**src/rtl/gray_bin_pkg.sv**
```systemverilog
// Shared constants and helpers for the pipelined Gray/binary converter.
package gray_bin_pkg;

  localparam logic MODE_G2B = 1'b0;
  localparam logic MODE_B2G = 1'b1;

  function automatic int ceil_div(input int num, input int den);
    return (num + den - 1) / den;
  endfunction

endpackage

```
**src/rtl/gray_bin_conv_pipe_if.sv**
```systemverilog
// Valid/ready word stream carrying a conversion mode and a sideband tag.
interface gray_bin_conv_pipe_if #(
  parameter int WIDTH = 8,
  parameter int TAG_W = 4
);
  import gray_bin_pkg::*;

  logic             valid;
  logic             ready;
  logic             mode;
  logic [WIDTH-1:0] data;
  logic [TAG_W-1:0] tag;

  modport master (output valid, output mode, output data, output tag, input  ready);
  modport slave  (input  valid, input  mode, input  data, input  tag, output ready);

endinterface

```
**src/rtl/gray_bin_stage.sv**
```systemverilog
// One pipeline stage: resolves its Gray->binary chunk [HI:LO] MSB-first from the
// carried prefix bit; the first stage also performs the whole binary->Gray step.
module gray_bin_stage
  import gray_bin_pkg::*;
#(
  parameter int WIDTH = 8,
  parameter int TAG_W = 4,
  parameter int HI    = 7,
  parameter int LO    = 0,
  parameter bit EMPTY = 1'b0,
  parameter bit FIRST = 1'b0
) (
  input  logic             clk,
  input  logic             rst_n,
  input  logic             en_i,
  input  logic             valid_i,
  input  logic             mode_i,
  input  logic [WIDTH-1:0] data_i,
  input  logic [TAG_W-1:0] tag_i,
  input  logic             prefix_i,
  output logic             valid_o,
  output logic             mode_o,
  output logic [WIDTH-1:0] data_o,
  output logic [TAG_W-1:0] tag_o
);

  logic             valid_q;
  logic             mode_q;
  logic [WIDTH-1:0] data_q;
  logic [WIDTH-1:0] data_d;
  logic [TAG_W-1:0] tag_q;
  logic             run;

  always_comb begin
    data_d = data_i;
    run    = prefix_i;
    if (mode_i == MODE_G2B) begin
      // Bits outside this chunk stay raw Gray (below) or already resolved (above).
      for (int i = WIDTH - 1; i >= 0; i--) begin
        if (!EMPTY && (i <= HI) && (i >= LO)) begin
          run       = run ^ data_i[i];
          data_d[i] = run;
        end
      end
    end else if (FIRST) begin
      data_d = data_i ^ (data_i >> 1);
    end
  end

  always_ff @(posedge clk or negedge rst_n) begin
    if (!rst_n) begin
      valid_q <= 1'b0;
      mode_q  <= MODE_G2B;
      data_q  <= '0;
      tag_q   <= '0;
    end else if (en_i) begin
      valid_q <= valid_i;
      mode_q  <= mode_i;
      data_q  <= data_d;
      tag_q   <= tag_i;
    end
  end

  assign valid_o = valid_q;
  assign mode_o  = mode_q;
  assign data_o  = data_q;
  assign tag_o   = tag_q;

endmodule

```
**src/rtl/gray_bin_conv_pipe.sv**
```systemverilog
// Pipelined bidirectional Gray/binary converter: fixed STAGES-cycle latency,
// one global advance enable, bubbles travel with the words.
module gray_bin_conv_pipe
  import gray_bin_pkg::*;
#(
  parameter int WIDTH  = 8,
  parameter int STAGES = 2,
  parameter int TAG_W  = 4
) (
  input  logic                 clk,
  input  logic                 rst_n,
  gray_bin_conv_pipe_if.slave  in_if,
  gray_bin_conv_pipe_if.master out_if
);

  localparam int C = ceil_div(WIDTH, STAGES);

  // Index 0 is the input word; index k is the output of stage k.
  logic             valid_s [0:STAGES];
  logic             mode_s  [0:STAGES];
  logic [WIDTH-1:0] data_s  [0:STAGES];
  logic [TAG_W-1:0] tag_s   [0:STAGES];
  logic             adv;

  assign valid_s[0] = in_if.valid;
  assign mode_s[0]  = in_if.mode;
  assign data_s[0]  = in_if.data;
  assign tag_s[0]   = in_if.tag;

  assign adv         = out_if.ready | ~valid_s[STAGES];
  assign in_if.ready = adv;

  for (genvar k = 1; k <= STAGES; k++) begin : g_stage
    localparam int HI     = WIDTH - 1 - (k - 1) * C;
    localparam int LO_RAW = WIDTH - k * C;
    localparam int LO     = (LO_RAW < 0) ? 0 : LO_RAW;
    localparam bit EMPTY  = (HI < 0);

    logic prefix;

    // The bit just above this chunk is the last one the previous stage resolved.
    if ((k == 1) || EMPTY) begin : g_pfx_none
      assign prefix = 1'b0;
    end else begin : g_pfx_carry
      assign prefix = data_s[k-1][HI+1];
    end

    gray_bin_stage #(
      .WIDTH (WIDTH),
      .TAG_W (TAG_W),
      .HI    (HI),
      .LO    (LO),
      .EMPTY (EMPTY),
      .FIRST (k == 1)
    ) u_stage (
      .clk      (clk),
      .rst_n    (rst_n),
      .en_i     (adv),
      .valid_i  (valid_s[k-1]),
      .mode_i   (mode_s[k-1]),
      .data_i   (data_s[k-1]),
      .tag_i    (tag_s[k-1]),
      .prefix_i (prefix),
      .valid_o  (valid_s[k]),
      .mode_o   (mode_s[k]),
      .data_o   (data_s[k]),
      .tag_o    (tag_s[k])
    );
  end

  assign out_if.valid = valid_s[STAGES];
  assign out_if.mode  = mode_s[STAGES];
  assign out_if.data  = data_s[STAGES];
  assign out_if.tag   = tag_s[STAGES];

endmodule

```
**src/flat_wrapper.sv**
```systemverilog
// flat-port wrapper written by rule: the top's interface ports become plain ports
module gray_bin_conv_pipe_flat import gray_bin_pkg::*;
#(
  parameter int WIDTH  = 8,
  parameter int STAGES = 2,
  parameter int TAG_W  = 4
)
  (clk, rst_n, in_if_valid, in_if_mode, in_if_data, in_if_tag, in_if_ready, out_if_valid, out_if_mode, out_if_data, out_if_tag, out_if_ready);
  gray_bin_conv_pipe_if #(.WIDTH(WIDTH), .TAG_W(TAG_W)) in_if_i ();
  gray_bin_conv_pipe_if #(.WIDTH(WIDTH), .TAG_W(TAG_W)) out_if_i ();
  input  logic clk;
  input  logic rst_n;
  input wire logic [$bits(in_if_i.valid)-1:0] in_if_valid;
  input wire logic [$bits(in_if_i.mode)-1:0] in_if_mode;
  input wire logic [$bits(in_if_i.data)-1:0] in_if_data;
  input wire logic [$bits(in_if_i.tag)-1:0] in_if_tag;
  output wire logic [$bits(in_if_i.ready)-1:0] in_if_ready;
  output wire logic [$bits(out_if_i.valid)-1:0] out_if_valid;
  output wire logic [$bits(out_if_i.mode)-1:0] out_if_mode;
  output wire logic [$bits(out_if_i.data)-1:0] out_if_data;
  output wire logic [$bits(out_if_i.tag)-1:0] out_if_tag;
  input wire logic [$bits(out_if_i.ready)-1:0] out_if_ready;
  assign in_if_i.valid = in_if_valid;
  assign in_if_i.mode = in_if_mode;
  assign in_if_i.data = in_if_data;
  assign in_if_i.tag = in_if_tag;
  assign in_if_ready = in_if_i.ready;
  assign out_if_valid = out_if_i.valid;
  assign out_if_mode = out_if_i.mode;
  assign out_if_data = out_if_i.data;
  assign out_if_tag = out_if_i.tag;
  assign out_if_i.ready = out_if_ready;
  gray_bin_conv_pipe #(.WIDTH(WIDTH), .STAGES(STAGES), .TAG_W(TAG_W)) u_core (.clk(clk), .rst_n(rst_n), .in_if(in_if_i), .out_if(out_if_i));
endmodule
```
**config.mk**
```make
export PLATFORM = asap7
export DESIGN_NAME = gray_bin_conv_pipe_flat
export DESIGN_NICKNAME = d
export VERILOG_FILES = /design/src/rtl/gray_bin_pkg.sv /design/src/rtl/gray_bin_conv_pipe_if.sv /design/src/rtl/gray_bin_stage.sv /design/src/rtl/gray_bin_conv_pipe.sv /design/src/flat_wrapper.sv
export SDC_FILE = /design/constraint.sdc
export NUM_CORES = 1
export LEC_CHECK = 0
export CORE_UTILIZATION = 41
export CORNER = TC
export DETAILED_ROUTE_END_ITERATION = 10
export DONT_BUFFER_PORTS = 1
export HOLD_SLACK_MARGIN = 3.0
export PLACE_DENSITY = 0.62
export SYNTH_ARGS = -nofsm -noshare
export SYNTH_HDL_FRONTEND = slang
export SYNTH_SLANG_ARGS = --single-unit
```
**constraint.sdc**
```tcl
# times in ps, capacitances in fF
create_clock -name clk -period 180 [get_ports clk]
set_input_delay 9 -clock clk [delete_from_list [all_inputs] [get_ports clk]]
set_output_delay 9 -clock clk [all_outputs]
set_load 1 [all_outputs]
```
Yosys cells after proc, flatten, opt, wreduce, memory -nomap -nowiden
Cells that the tools add are included.
{ "totals": {"memories": 0, "elab_cells": 21, "romBits": 0, "latch_bits": 0, "in_bits": 17, "ramBits": 0, "out_inout_bits": 15, "ff_bits": 28} }
{ "op_classes": {"n_reduce_logical": 0, "n_bitwise": 10, "n_div": 0, "n_shift": 0, "addsub": 0, "n_eq_ne": 0, "n_lt_le_gt_ge": 0, "muxes": 3, "n_mul": 0} }
{ "ops": {"columns": ["cell", "count"], "rows": [
  ["4-bit 2-to-1 mux", 3],
  ["8-bit by 7-bit XOR with 8-bit output", 1],
  ["1-bit XOR", 7],
  ["1-bit NOT", 1],
  ["1-bit bitwise OR", 1]
]} }

Depth between registers and ports, before layout
Gate-level depths: netlist of run 1.
{ "logic_depth": {"word_depth": 5, "mapped_depth": 5, "ltp_nobuf": 5} }

Modules after synthesis
From an unflattened synthesis of run 1, not the netlist that was laid out.
{ "unflattened": {"cells_unflattened": 159, "area_unflattened_um2": 21.987} }
{ "modules_own_cells": {"columns": ["module", "n_inst", "seq_area_each_um2", "area_per_inst_um2", "cells_per_inst"], "rows": [
  ["gray_bin_stage at u_core.g_stage[1].u_stage", 1, 5.307, 11.547, 83],
  ["gray_bin_stage at u_core.g_stage[2].u_stage", 1, 5.307, 10.191, 73],
  ["gray_bin_conv_pipe", 1, 0.000, 0.248, 3]
]} }

Least setup slack after synthesis of run 1
No wires, ideal clock.
{ "synth_timing": {"path_type": "register to register", "startpoint": "register u_core.g_stage[1].u_stage.data_q[4]", "endpoint": "register u_core.g_stage[2].u_stage.data_q[1]", "arrival_ps": 188.3, "path_buffers": 0, "stages_incl_launch_ff": 5, "required_time_ps": 160.3, "setup_slack_ps": -28.1, "setup_time_ps": 19.7, "period_less_slack_ps": 208.1, "path_cell_list": "DFFASRHQNx1 > XOR2x2 > XNOR2x1 > OR3x1 > AND3x2"} }
{ "synth_via": {"elab_chain_len": 4} }
{ "synth_lines": {"columns": ["element", "line_no", "text"], "rows": [
  ["from (decl)", "gray_bin_stage.sv:29", "logic [WIDTH-1:0] data_q;"],
  ["from (signal assigned)", "gray_bin_stage.sv:59", "data_q <= data_d;"],
  ["1-bit XOR (3 in a row)", "gray_bin_stage.sv:41", "run = run ^ data_i[i];"],
  ["4-bit 2-to-1 mux", "gray_bin_stage.sv:37", "if (mode_i == MODE_G2B) begin"],
  ["to (signal assigned)", "gray_bin_stage.sv:59", null],
  ["to (decl)", "gray_bin_stage.sv:29", null]
]} }
Every way passes these cells.
A chain may end at the register's enable or synchronous reset.

Worst setup path after layout of run 1
{ "layout_timing": {"startpoint": "register u_core.g_stage[2].u_stage.valid_q", "endpoint": "register u_core.g_stage[2].u_stage.tag_q[1]"} }
{ "layout_via": {"elab_chain_len": 2} }
{ "layout_lines": {"columns": ["element", "line_no", "text"], "rows": [
  ["from (decl)", "gray_bin_stage.sv:27", "logic valid_q;"],
  ["from (signal assigned)", "gray_bin_stage.sv:57", "valid_q <= valid_i;"],
  ["1-bit NOT", "gray_bin_conv_pipe.sv:30", "assign adv = out_if.ready | ~valid_s[STAGES];"],
  ["1-bit bitwise OR", "gray_bin_conv_pipe.sv:30", null],
  ["to (signal assigned)", "gray_bin_stage.sv:60", "tag_q <= tag_i;"],
  ["to (decl)", "gray_bin_stage.sv:31", "logic [TAG_W-1:0] tag_q;"]
]} }
Every way passes these cells.

==> impl_metrics.prom, run 1 <==
# TYPE chip_impl_metric gauge
chip_impl_info{name="run_status",value="finished with violations"} 1
chip_impl_info{name="violations",value="negative setup slack"} 1
chip_impl_metric{name="stdcell_area",unit="um2"} 29.0
chip_impl_info{name="clockRootBuffer",value="BUFx2_ASAP7_75t_R"} 1
chip_impl_info{name="hold_path_end",value="u_core.g_stage[1].u_stage.data_o[7]"} 1
chip_impl_info{name="hold_path.class",value="in -> reg"} 1
chip_impl_metric{name="postSynth.asyncResetShare",unit="%"} 100
chip_impl_info{name="worst_setup_path_startpoint",value="u_core.g_stage[2].u_stage.valid_o"} 1
chip_impl_metric{name="cts_sinks",unit=""} 28
chip_impl_info{name="hold_path_startpoint",value="in_if_data[7]"} 1
chip_impl_metric{name="vias_in_the_first_global_route",unit=""} 1414
chip_impl_metric{name="remaining_drc_errors",unit=""} 0
chip_impl_metric{name="die-height",unit="um"} 9.25
chip_impl_metric{name="detailed_place.area",unit="um2"} 24.6
chip_impl_metric{name="critical_path_peak_fanout",unit=""} 8
chip_impl_metric{name="layout-drive-gt1-share",unit="%"} 46.9
chip_impl_info{name="critPathKind",value="reg -> reg"} 1
chip_impl_info{name="crit_path_start_kind",value="register"} 1
chip_impl_metric{name="finalCoreUtilization",unit="%"} 57.6
chip_impl_metric{name="initial_cell_density_of_the_core",unit="%"} 42.7
chip_impl_metric{name="synth-warning-count",unit=""} 1
chip_impl_metric{name="fp.dieW",unit="um"} 9.25
chip_impl_metric{name="report.final.setup_viol",unit=""} 29
chip_impl_info{name="crit_path_end_kind",value="register"} 1
chip_impl_info{name="timing.critical_path.cells",value="NOR2x2 > INVx4 > BUFx4f > BUFx6f > NAND2x2 > OA21x2"} 1
chip_impl_info{name="synth_area_leader_cell",value="DFFASRHQNx1_ASAP7_75t_R"} 1
chip_impl_metric{name="synth_largest_type_area_fraction",unit="%"} 49.3
chip_impl_metric{name="first_iter_violations",unit=""} 18
chip_impl_metric{name="power.density",unit="mW/mm2"} 18500
chip_impl_metric{name="post-dp-hpwl",unit="um"} 247
chip_impl_metric{name="tritoncts.num_buffers",unit=""} 3
chip_impl_metric{name="irDropWorstVdd",unit="V"} 0.00411
chip_impl_metric{name="route.antenna.remaining_nets",unit=""} 0
chip_impl_info{name="synthFlopType",value="DFFASRHQNx1_ASAP7_75t_R"} 1
chip_impl_metric{name="drv.max_cap_violation_count",unit=""} 0
chip_impl_metric{name="wire_length_of_the_first_global_routing_pass",unit="um"} 626
chip_impl_metric{name="syn-cell-area",unit="um2"} 21.5
chip_impl_info{name="critical-path-slowest-cell",value="DFFASRHQNx1_ASAP7_75t_R"} 1
chip_impl_info{name="synth.top_cells.by_count",value="DFFASRHQNx1_ASAP7_75t_R (28), INVx1_ASAP7_75t_R (18), NAND2x1_ASAP7_75t_R (17)"} 1
chip_impl_metric{name="ys_seq_elements",unit=""} 28
chip_impl_metric{name="fin_worst_skew",unit="ps"} 4.99
chip_impl_metric{name="place.port_buffers",unit=""} 0
chip_impl_metric{name="slew_violations",unit=""} 0
chip_impl_metric{name="critical_path_arrival",unit="ps"} 247
chip_impl_metric{name="fmax",unit="MHz"} 4790
chip_impl_metric{name="pin_count_of_the_biggest_net_entering_global_routing",unit=""} 29
chip_impl_info{name="worstReg2RegEnd",value="u_core.g_stage[2].u_stage.tag_o[1]"} 1
chip_impl_metric{name="holdPathStages",unit=""} 4
chip_impl_metric{name="timing.final.ws_setup",unit="ps"} -28.9
chip_impl_metric{name="sequential_to_total_area_share_from_yosys_stat",unit="%"} 49.3
chip_impl_metric{name="hold_violations",unit=""} 0
chip_impl_metric{name="total_global_route_track_usage",unit="%"} 5.52
chip_impl_metric{name="drt-vias-per-instance",unit=""} 5.10
chip_impl_metric{name="timing.final.crit_share",unit="%"} 116
chip_impl_metric{name="cell_count_after_synthesis",unit=""} 147
chip_impl_metric{name="p_leak",unit="uW"} 0.0192
chip_impl_metric{name="worst-slew-pin-transition",unit="ps"} 119
chip_impl_metric{name="core.rowCount",unit=""} 26
chip_impl_metric{name="design.final.nets",unit=""} 244
chip_impl_metric{name="setup-tns-final",unit="ps"} -559
chip_impl_metric{name="gpl.final_weighted_congestion",unit=""} 0.495
chip_impl_metric{name="cpPeakStageDelay",unit="ps"} 78
chip_impl_metric{name="routed-via-count",unit=""} 1419
chip_impl_metric{name="synth.lib_cells_used.distinct",unit=""} 21
chip_impl_metric{name="clock_latency",unit="ps"} 52
chip_impl_metric{name="post-place-ws",unit="ps"} -18.9
chip_impl_metric{name="rr_worst_depth",unit=""} 6
chip_impl_metric{name="global_route_congestion_overflow_total",unit=""} 0
chip_impl_info{name="yosysMostFrequentCell",value="DFFASRHQNx1_ASAP7_75t_R"} 1
chip_impl_info{name="cts_tree",value="built"} 1
chip_impl_metric{name="timing.hold.ws",unit="ps"} 6.01
chip_impl_metric{name="synth_area_per_cell",unit="um2"} 0.147
chip_impl_metric{name="worst-endpoint-required",unit="ps"} 219
chip_impl_info{name="post_synth_main_area_contributors",value="DFFASRHQNx1_ASAP7_75t_R (49%), NAND2x1_ASAP7_75t_R (6.9%), XNOR2x2_ASAP7_75t_R (6.7%), AO21x1_ASAP7_75t_R (6.1%), OA21x2_ASAP7_75t_R (5.7%)"} 1
chip_impl_metric{name="clk_path_buf_depth",unit=""} 2
chip_impl_metric{name="fp.coreArea",unit="um2"} 50.4
chip_impl_metric{name="fp.dieArea",unit="um2"} 85.5
chip_impl_metric{name="area.growth.synth_to_final",unit="%"} 34.7
chip_impl_metric{name="drt-total-wl",unit="um"} 355
chip_impl_metric{name="insertedDiodeCount",unit=""} 0
chip_impl_info{name="crit-reg2reg-launch",value="u_core.g_stage[2].u_stage.valid_o"} 1
chip_impl_metric{name="fin_crit",unit="ps"} 209
chip_impl_metric{name="rrSetupSlack",unit="ps"} -29
chip_impl_metric{name="timing.slew.headroom",unit="%"} 62.9
chip_impl_metric{name="wl_per_cell",unit="um"} 1.28
chip_impl_metric{name="drt-pass1-iter-count",unit=""} 2
chip_impl_metric{name="cts.reportedPaths.clkPinSlew",unit="ps"} 48
chip_impl_info{name="rsz_0062_raised_after_global_routing",value="true"} 1
chip_impl_metric{name="h-tree-depth",unit=""} 1
chip_impl_metric{name="boundaryPins",unit=""} 32
-- placed cells by master, fill, tap and decap left out, types with 4 or more instances in the layout --
master	netlist	routed
BUFx2_ASAP7_75t_R	12	46
BUFx3_ASAP7_75t_R	2	11
NAND2x1_ASAP7_75t_R	17	14
TIEHIx1_ASAP7_75t_R	1	28
INVx1_ASAP7_75t_R	18	18
AND2x2_ASAP7_75t_R	9	8
XNOR2x2_ASAP7_75t_R	9	9
NOR2x1_ASAP7_75t_R	10	10
DFFASRHQNx1_ASAP7_75t_R	28	28
BUFx6f_ASAP7_75t_R	0	4
AO21x1_ASAP7_75t_R	15	15
OA21x2_ASAP7_75t_R	12	12
-- state kept, by name, summed over array words and instances, names as in the netlist --
| name | flops |
|---|---|
| u_core.g_stage.u_stage.tag_o | 8 |
| u_core.g_stage.u_stage.valid_o | 2 |
| u_core.g_stage.u_stage.data_o | 16 |
| u_core.g_stage.u_stage.mode_o | 2 |
-- routing by layer --
metal	wire [um]	up-vias	global-route usage [%]
M1	-	566	-
M3	177	65	11.3
M2	134	766	11.8
M6	0	0	0
M5	18	0	2.37
M4	25	22	1.56
M7	0	-	0
-- layout make-up --
cell class	instances	area, um2
Fill cell	263	21.4
Sequential cell	28	10.6
Multi-Input combinational cell	85	9.21
Timing Repair Buffer	62	5.29
Tap cell	52	1.52
Tie cell	28	1.22
Inverter	19	0.875
Clock buffer	3	0.219
Clock inverter	1	0.0729
-- cell families (layout without fill, tap and decap cells) --
kind of cell | after synthesis | after routing | synth area share [%]
flops | 28 | 28 | 49.3
xor+xnor | 14 | 14 | 10.6
other cells | 1 | 28 | 0.203
compound gates | 29 | 29 | 13.3
buf+inv | 33 | 85 | 8.86
simple gates | 42 | 42 | 17.7
-- what timing repair did --
item / CTS / global route
hold buffers: 43 / 0
hold endpoints to repair: 45 / 0
pin swaps: 1 / 3
endpoints found under the setup margin: 25 / 29
cloned: 0 / 1
setup buffers: 5 / 0
gates resized for setup: 12 / 2
-- power by group --
group          switching, uW  internal (uW)
sequential              21.4            213
combinational            104            124
clock                   55.8           19.9
-- stage by stage --
step / power (uW) / std cells
final: 537 / 278
after floorplan: 423 / 174
after global routing: 557 / 278
after global placement: 427 / 225
after detailed placement: 430 / 225
after CTS: 537 / 277
-- critical path, delay by kind of cell, from the launching register on --
family	cells	cell delay (ps)
AO/OA/AOI/OAI	1	23
buffers and inverters	3	60
flip-flops	1	78
AND/OR/NAND/NOR	2	30
-- worst max-delay path by stage --
stage                                                endpoint  depth (start not counted)
after CTS                                         in_if_ready                          4
after global routing                              in_if_ready                          4
after detailed placement  u_core.g_stage[2].u_stage.data_o[1]                          4
final                      u_core.g_stage[2].u_stage.tag_o[1]                          6
after global placement    u_core.g_stage[2].u_stage.data_o[0]                          4
after floorplan           u_core.g_stage[2].u_stage.data_o[1]                          4
No activity file was read; power rests on OpenSTA's default activity.
==> inputs of run 2 (changes only) <==
--- a/config.mk
+++ b/config.mk
@@ -11,6 +11,7 @@
 export DONT_BUFFER_PORTS = 1
 export HOLD_SLACK_MARGIN = 3.0
 export PLACE_DENSITY = 0.62
+export SETUP_SLACK_MARGIN = 10.0
 export SYNTH_ARGS = -nofsm -noshare
 export SYNTH_HDL_FRONTEND = slang
 export SYNTH_SLANG_ARGS = --single-unit
==> impl_metrics.prom, run 2 (same netlist as run 1, synthesis figures left out) <==
# TYPE chip_impl_metric gauge
chip_impl_metric{name="fp.dieW",unit="um"} 9.25
chip_impl_metric{name="largest_reg_flops",unit=""} 16
chip_impl_metric{name="hold_violations",unit=""} 0
chip_impl_metric{name="fmax",unit="MHz"} 4800
chip_impl_metric{name="clock_latency",unit="ps"} 53
chip_impl_metric{name="cell_internal_pwr",unit="uW"} 361
chip_impl_metric{name="worst-slew-pin-transition",unit="ps"} 117
chip_impl_metric{name="insertedDiodeCount",unit=""} 0
chip_impl_metric{name="route.antenna.remaining_nets",unit=""} 0
chip_impl_info{name="worst_setup_path_startpoint",value="u_core.g_stage[1].u_stage.data_o[3]"} 1
chip_impl_metric{name="post-place-ws",unit="ps"} -21.8
chip_impl_metric{name="h-tree-depth",unit=""} 1
chip_impl_info{name="mostFrequentLayoutCell",value="BUFx2_ASAP7_75t_R"} 1
chip_impl_metric{name="report.final.setup_viol",unit=""} 29
chip_impl_metric{name="power.density",unit="mW/mm2"} 18400
chip_impl_metric{name="drt-vias-per-instance",unit=""} 5.10
chip_impl_metric{name="detailed_place.area",unit="um2"} 24.9
chip_impl_metric{name="boundaryPins",unit=""} 32
chip_impl_metric{name="layout-drive-gt1-share",unit="%"} 51.1
chip_impl_metric{name="drt-total-wl",unit="um"} 357
chip_impl_metric{name="timing.final.ws_setup",unit="ps"} -28.2
chip_impl_metric{name="tritoncts.num_buffers",unit=""} 3
chip_impl_metric{name="p_leak",unit="uW"} 0.0203
chip_impl_metric{name="drv.max_cap_violation_count",unit=""} 0
chip_impl_metric{name="power.switching_fraction",unit="%"} 34.2
chip_impl_metric{name="timing.hold.ws",unit="ps"} 4.26
chip_impl_metric{name="total_global_route_track_usage",unit="%"} 5.40
chip_impl_metric{name="remaining_drc_errors",unit=""} 0
chip_impl_metric{name="routed-via-count",unit=""} 1414
chip_impl_metric{name="power.sequential.fraction",unit="%"} 43.2
chip_impl_info{name="violations",value="negative setup slack"} 1
chip_impl_metric{name="finalCoreUtilization",unit="%"} 59.3
chip_impl_metric{name="cts_sinks",unit=""} 28
chip_impl_metric{name="global_route_congestion_overflow_total",unit=""} 0
chip_impl_info{name="cts_tree",value="built"} 1
chip_impl_metric{name="fin_worst_skew",unit="ps"} 5.78
chip_impl_metric{name="setup-tns-final",unit="ps"} -510
chip_impl_metric{name="slew_violations",unit=""} 0
chip_impl_metric{name="worst-endpoint-required",unit="ps"} 218
chip_impl_metric{name="clkPwrFrac",unit="%"} 13.8
chip_impl_metric{name="timing.slew.headroom",unit="%"} 63.3
chip_impl_info{name="crit_path_end_kind",value="register"} 1
chip_impl_metric{name="initial_cell_density_of_the_core",unit="%"} 42.7
chip_impl_metric{name="fp.coreArea",unit="um2"} 50.4
chip_impl_metric{name="cts.reportedPaths.clkPinSlew",unit="ps"} 49
chip_impl_info{name="mostFrequentLayoutCells",value="BUFx2_ASAP7_75t_R (47), DFFASRHQNx1_ASAP7_75t_R (28), TIEHIx1_ASAP7_75t_R (28), INVx1_ASAP7_75t_R (18), AO21x1_ASAP7_75t_R (15)"} 1
chip_impl_metric{name="layout.filler_cells",unit=""} 266
chip_impl_metric{name="combinationalPowerShare",unit="%"} 43.0
chip_impl_info{name="critPathKind",value="reg -> reg"} 1
chip_impl_metric{name="design.final.nets",unit=""} 243
chip_impl_metric{name="fp.dieArea",unit="um2"} 85.5
chip_impl_metric{name="net-switching-power",unit="uW"} 187
chip_impl_metric{name="core.rowCount",unit=""} 26
chip_impl_metric{name="vias_in_the_first_global_route",unit=""} 1376
chip_impl_metric{name="die-height",unit="um"} 9.25
chip_impl_metric{name="gpl.final_weighted_congestion",unit=""} 0.494
chip_impl_metric{name="stdcell_area",unit="um2"} 29.9
chip_impl_metric{name="critical_path_arrival",unit="ps"} 246
chip_impl_metric{name="wire_length_of_the_first_global_routing_pass",unit="um"} 600
chip_impl_info{name="rsz_0062_raised_after_global_routing",value="true"} 1
chip_impl_info{name="crit-reg2reg-launch",value="u_core.g_stage[1].u_stage.data_o[3]"} 1
chip_impl_metric{name="pin_count_of_the_biggest_net_entering_global_routing",unit=""} 29
chip_impl_info{name="clockRootBuffer",value="BUFx2_ASAP7_75t_R"} 1
chip_impl_info{name="hold_path_startpoint",value="in_if_data[7]"} 1
chip_impl_metric{name="timing.final.crit_share",unit="%"} 116
chip_impl_metric{name="rrSetupSlack",unit="ps"} -28
chip_impl_metric{name="irDropWorstVdd",unit="V"} 0.00377
chip_impl_metric{name="fin_crit",unit="ps"} 208
chip_impl_metric{name="routedLengthm2",unit="um"} 124
chip_impl_metric{name="clk_path_buf_depth",unit=""} 2
chip_impl_metric{name="wl_m3",unit="um"} 179
chip_impl_info{name="hold_path.class",value="in -> reg"} 1
chip_impl_info{name="crit_path_start_kind",value="register"} 1
chip_impl_metric{name="post-dp-hpwl",unit="um"} 252
chip_impl_metric{name="area.growth.synth_to_final",unit="%"} 38.7
chip_impl_info{name="run_status",value="finished with violations"} 1
chip_impl_metric{name="critical_path_peak_fanout",unit=""} 4
chip_impl_metric{name="drt-pass1-iter-count",unit=""} 2
chip_impl_metric{name="routed-wl-m4",unit="um"} 29
chip_impl_metric{name="wl_per_cell",unit="um"} 1.29
chip_impl_metric{name="place.port_buffers",unit=""} 0
chip_impl_metric{name="first_iter_violations",unit=""} 12
[run 2: what timing repair did]
| item | 4_1_cts | 5_1_grt |
|---|---|---|
| gates cloned | 1 | 1 |
| endpoints found under the hold margin | 44 | 0 |
| setup endpoints to repair | 29 | 29 |
| hold buffers | 43 | 0 |
| pin swaps | 3 | 0 |
| setup buffers | 3 | 0 |
| resized for setup | 12 | 7 |
[run 2: path summary, 6_finish.rpt]
| kind | end | cells after the start |
|---|---|---|
| worst max-delay path | u_core.g_stage[2].u_stage.data_o[0] | 4 |
| worst min-delay path | u_core.g_stage[1].u_stage.data_o[7] | 4 |
| worst max register to register | u_core.g_stage[2].u_stage.data_o[0] | 4 |
| worst min register to register | u_core.g_stage[2].u_stage.valid_o | 1 |
| max in group asynchronous | u_core.g_stage[1].u_stage.data_o[4] | 4 |
| min in group asynchronous | u_core.g_stage[1].u_stage.tag_o[0] | 4 |
[run 2: worst max-delay path, cell delays in order, from the launching register on]
cell                     delay (ps)
DFFASRHQNx1_ASAP7_75t_R          73
XOR2x2_ASAP7_75t_R               47
XNOR2x1_ASAP7_75t_R              27
AO21x1_ASAP7_75t_R               23
AO31x2_ASAP7_75t_R               22
[run 2: through the flow]
stage,instances,power (uW)
after floorplan,174,428
after global placement,225,431
after detailed placement,225,435
after CTS,276,544
after global routing,277,569
final,277,549
[run 2: layout make-up]
| class | instances | area, um2 | area share, % |
|---|---|---|---|
| Sequential cell | 28 | 10.6 | 35.5 |
| Tap cell | 52 | 1.52 | 5.07 |
| Tie cell | 28 | 1.22 | 4.10 |
| Inverter | 19 | 0.875 | 2.93 |
| Timing Repair Buffer | 61 | 5.63 | 18.8 |
| Clock inverter | 1 | 0.0729 | 0.244 |
| Clock buffer | 3 | 0.219 | 0.732 |
| Multi-Input combinational cell | 85 | 9.74 | 32.6 |
[run 2: layer usage]
layer / global-route usage (%) / part of all wire [%] / up-vias
M7: 0 / 0 / -
M6: 0 / 0 / 0
M5: 2.81 / 6.4 / 2
M4: 1.75 / 8.1 / 22
M3: 11.1 / 50 / 62
M2: 10.8 / 35 / 763
M1: - / - / 565
[run 2: power groups by stage]
stage               Sequential (uW)  Clock (uW)  Combinational [uW]
finish                          237        75.5                 236
global placement                241           0                 190
detailed placement              242           0                 193
CTS                             236        76.9                 231
global route                    240        80.7                 249
floorplan                       243           0                 186
==> inputs of run 3 (changes only) <==
--- a/config.mk
+++ b/config.mk
@@ -10,7 +10,7 @@
 export DETAILED_ROUTE_END_ITERATION = 10
 export DONT_BUFFER_PORTS = 1
 export HOLD_SLACK_MARGIN = 3.0
-export PLACE_DENSITY = 0.62
+export PLACE_DENSITY = 0.57
 export SETUP_SLACK_MARGIN = 10.0
 export SYNTH_ARGS = -nofsm -noshare
 export SYNTH_HDL_FRONTEND = slang
==> impl_metrics.prom, run 3 (same netlist as run 1, synthesis figures left out) <==
# TYPE chip_impl_metric gauge
chip_impl_metric{name="timing.final.ws_setup",unit="ps"} -26.5
chip_impl_metric{name="drt-total-wl",unit="um"} 359
chip_impl_metric{name="global_route_congestion_overflow_total",unit=""} 0
chip_impl_metric{name="power.switching_fraction",unit="%"} 33.6
chip_impl_metric{name="clk_path_buf_depth",unit=""} 2
chip_impl_metric{name="core.rowCount",unit=""} 26
chip_impl_metric{name="post-place-ws",unit="ps"} -19.5
chip_impl_metric{name="area.growth.synth_to_final",unit="%"} 37.3
chip_impl_metric{name="design.final.nets",unit=""} 241
chip_impl_metric{name="critical_path_arrival",unit="ps"} 246
chip_impl_metric{name="slew_violations",unit=""} 0
chip_impl_metric{name="first_iter_violations",unit=""} 17
chip_impl_metric{name="tritoncts.num_buffers",unit=""} 3
chip_impl_metric{name="cell_internal_pwr",unit="uW"} 362
chip_impl_metric{name="route.antenna.remaining_nets",unit=""} 0
chip_impl_metric{name="worst-slew-pin-transition",unit="ps"} 118
chip_impl_info{name="crit_path_end_kind",value="register"} 1
chip_impl_metric{name="timing.final.crit_share",unit="%"} 115
chip_impl_metric{name="p_leak",unit="uW"} 0.0203
chip_impl_metric{name="cts_sinks",unit=""} 28
chip_impl_metric{name="largest_reg_flops",unit=""} 16
chip_impl_metric{name="clkPwrFrac",unit="%"} 13.8
chip_impl_metric{name="clock_latency",unit="ps"} 52
chip_impl_metric{name="drt-pass1-iter-count",unit=""} 3
chip_impl_metric{name="fmax",unit="MHz"} 4840
chip_impl_info{name="run_status",value="finished with violations"} 1
chip_impl_metric{name="gpl.final_weighted_congestion",unit=""} 0.501
chip_impl_metric{name="insertedDiodeCount",unit=""} 0
chip_impl_metric{name="post-dp-hpwl",unit="um"} 246
chip_impl_info{name="crit_path_start_kind",value="register"} 1
chip_impl_metric{name="detailed_place.area",unit="um2"} 24.9
chip_impl_metric{name="placed_instances",unit=""} 225
chip_impl_metric{name="cts.reportedPaths.clkPinSlew",unit="ps"} 48
chip_impl_metric{name="routed-via-count",unit=""} 1382
chip_impl_metric{name="power.sequential.fraction",unit="%"} 43.2
chip_impl_metric{name="power.density",unit="mW/mm2"} 18400
chip_impl_metric{name="layout-drive-gt1-share",unit="%"} 48.0
chip_impl_metric{name="fin_crit",unit="ps"} 206
chip_impl_metric{name="boundaryPins",unit=""} 32
chip_impl_metric{name="drt-vias-per-instance",unit=""} 5.03
chip_impl_metric{name="fin_worst_skew",unit="ps"} 5.20
chip_impl_metric{name="wl_per_cell",unit="um"} 1.31
chip_impl_metric{name="fp.coreArea",unit="um2"} 50.4
chip_impl_metric{name="vias_in_the_first_global_route",unit=""} 1433
chip_impl_info{name="critPathKind",value="reg -> reg"} 1
chip_impl_metric{name="place.port_buffers",unit=""} 0
chip_impl_metric{name="remaining_drc_errors",unit=""} 0
chip_impl_metric{name="fp.dieArea",unit="um2"} 85.5
chip_impl_metric{name="hold_violations",unit=""} 0
chip_impl_metric{name="finalCoreUtilization",unit="%"} 58.7
chip_impl_metric{name="initial_cell_density_of_the_core",unit="%"} 42.7
chip_impl_metric{name="wire_length_of_the_first_global_routing_pass",unit="um"} 633
chip_impl_metric{name="report.final.setup_viol",unit=""} 29
chip_impl_info{name="mostFrequentLayoutCells",value="BUFx2_ASAP7_75t_R (46), DFFASRHQNx1_ASAP7_75t_R (28), TIEHIx1_ASAP7_75t_R (28), INVx1_ASAP7_75t_R (18), AO21x1_ASAP7_75t_R (15)"} 1
chip_impl_metric{name="layout.cells.non_filler",unit=""} 275
chip_impl_metric{name="fp.dieW",unit="um"} 9.25
chip_impl_metric{name="die-height",unit="um"} 9.25
chip_impl_metric{name="stdcell_area",unit="um2"} 29.6
chip_impl_info{name="cts_tree",value="built"} 1
chip_impl_metric{name="total_global_route_track_usage",unit="%"} 5.65
chip_impl_metric{name="pin_count_of_the_biggest_net_entering_global_routing",unit=""} 29
chip_impl_info{name="violations",value="negative setup slack"} 1
chip_impl_info{name="clockRootBuffer",value="BUFx2_ASAP7_75t_R"} 1
chip_impl_metric{name="net-switching-power",unit="uW"} 183
chip_impl_metric{name="timing.slew.headroom",unit="%"} 63.1
chip_impl_metric{name="combinationalPowerShare",unit="%"} 43.0
chip_impl_info{name="hold_path.class",value="in -> reg"} 1
chip_impl_info{name="rsz_0062_raised_after_global_routing",value="true"} 1
chip_impl_metric{name="irDropWorstVdd",unit="V"} 0.00417
chip_impl_metric{name="drv.max_cap_violation_count",unit=""} 0
chip_impl_info{name="mostFrequentLayoutCell",value="BUFx2_ASAP7_75t_R"} 1
chip_impl_metric{name="worst-endpoint-required",unit="ps"} 219
chip_impl_metric{name="h-tree-depth",unit=""} 1
chip_impl_metric{name="power",unit="uW"} 545
chip_impl_metric{name="critical_path_peak_fanout",unit=""} 7
==> run 3: changes by cell type in the layout (fill, tap and decap cells not counted), moves of 2 or more <==
cell                 previous run  this run
BUFx4f_ASAP7_75t_R              4         1
NAND2x1_ASAP7_75t_R            11        13
NAND2x2_ASAP7_75t_R             6         4
NOR2x1_ASAP7_75t_R              3         7
NOR2x2_ASAP7_75t_R              8         4
==> run 3: final timing paths <==
kind                                                    from  slack (ps)                                   to  depth (start not counted)
min                                            in_if_data[7]           6  u_core.g_stage[1].u_stage.data_o[7]                          4
min reg2reg                u_core.g_stage[1].u_stage.valid_o          57    u_core.g_stage[2].u_stage.valid_o                          1
max reg2reg                u_core.g_stage[2].u_stage.valid_o         -26  u_core.g_stage[2].u_stage.data_o[7]                          6
max                        u_core.g_stage[2].u_stage.valid_o         -26  u_core.g_stage[2].u_stage.data_o[7]                          6
max in group asynchronous                              rst_n         134  u_core.g_stage[2].u_stage.data_o[0]                          4
min in group asynchronous                              rst_n          16   u_core.g_stage[2].u_stage.tag_o[1]                          4
==> run 3: what timing repair did <==
item,CTS,global route
setup endpoints to repair,29,29
setup buffers,3,0
pin swaps,5,0
hold endpoints to repair,43,0
hold buffers,43,0
resized for setup,11,3
==> run 3: metrics by stage <==
| step | hold WS [ps] | setup TNS (ps) |
|---|---|---|
| after CTS | 4.44 | -522 |
| final | 5.76 | -537 |
| after detailed placement | -11.4 | -188 |
| after global routing | 4.18 | -701 |
| after floorplan | -12.2 | -136 |
| after global placement | -11.4 | -170 |
==> run 3: critical path: stages, from the launching register on <==
cell and delay, ps:
DFFASRHQNx1_ASAP7_75t_R 78, NOR2x2_ASAP7_75t_R 21, INVx4_ASAP7_75t_R 12, BUFx6f_ASAP7_75t_R 24
BUFx12f_ASAP7_75t_R 23, NAND2x1_ASAP7_75t_R 10, OA21x2_ASAP7_75t_R 23
==> run 3: cell type report <==
class	count	area, um2
Fill cell	257	20.8
Sequential cell	28	10.6
Multi-Input combinational cell	85	9.45
Timing Repair Buffer	59	5.61
Tap cell	52	1.52
Tie cell	28	1.22
Inverter	19	0.875
Clock buffer	3	0.219
Clock inverter	1	0.0729
==> run 3: power by group through the flow <==
| stage | clock (uW) | sequential, uW | combinational [uW] |
|---|---|---|---|
| finish | 75.3 | 235 | 234 |
| global route | 82.9 | 238 | 247 |
| CTS | 77.3 | 235 | 232 |
| detailed placement | 0 | 241 | 192 |
| global placement | 0 | 241 | 191 |
| floorplan | 0 | 243 | 186 |
==> run 3: routing by layer <==
layer,vias to the layer above,routed length (um),GRT usage (%)
M7,-,0,0
M6,0,0,0
M5,0,15,1.78
M4,19,28,2.12
M3,54,184,11.9
M2,748,131,11.8
M1,561,-,-
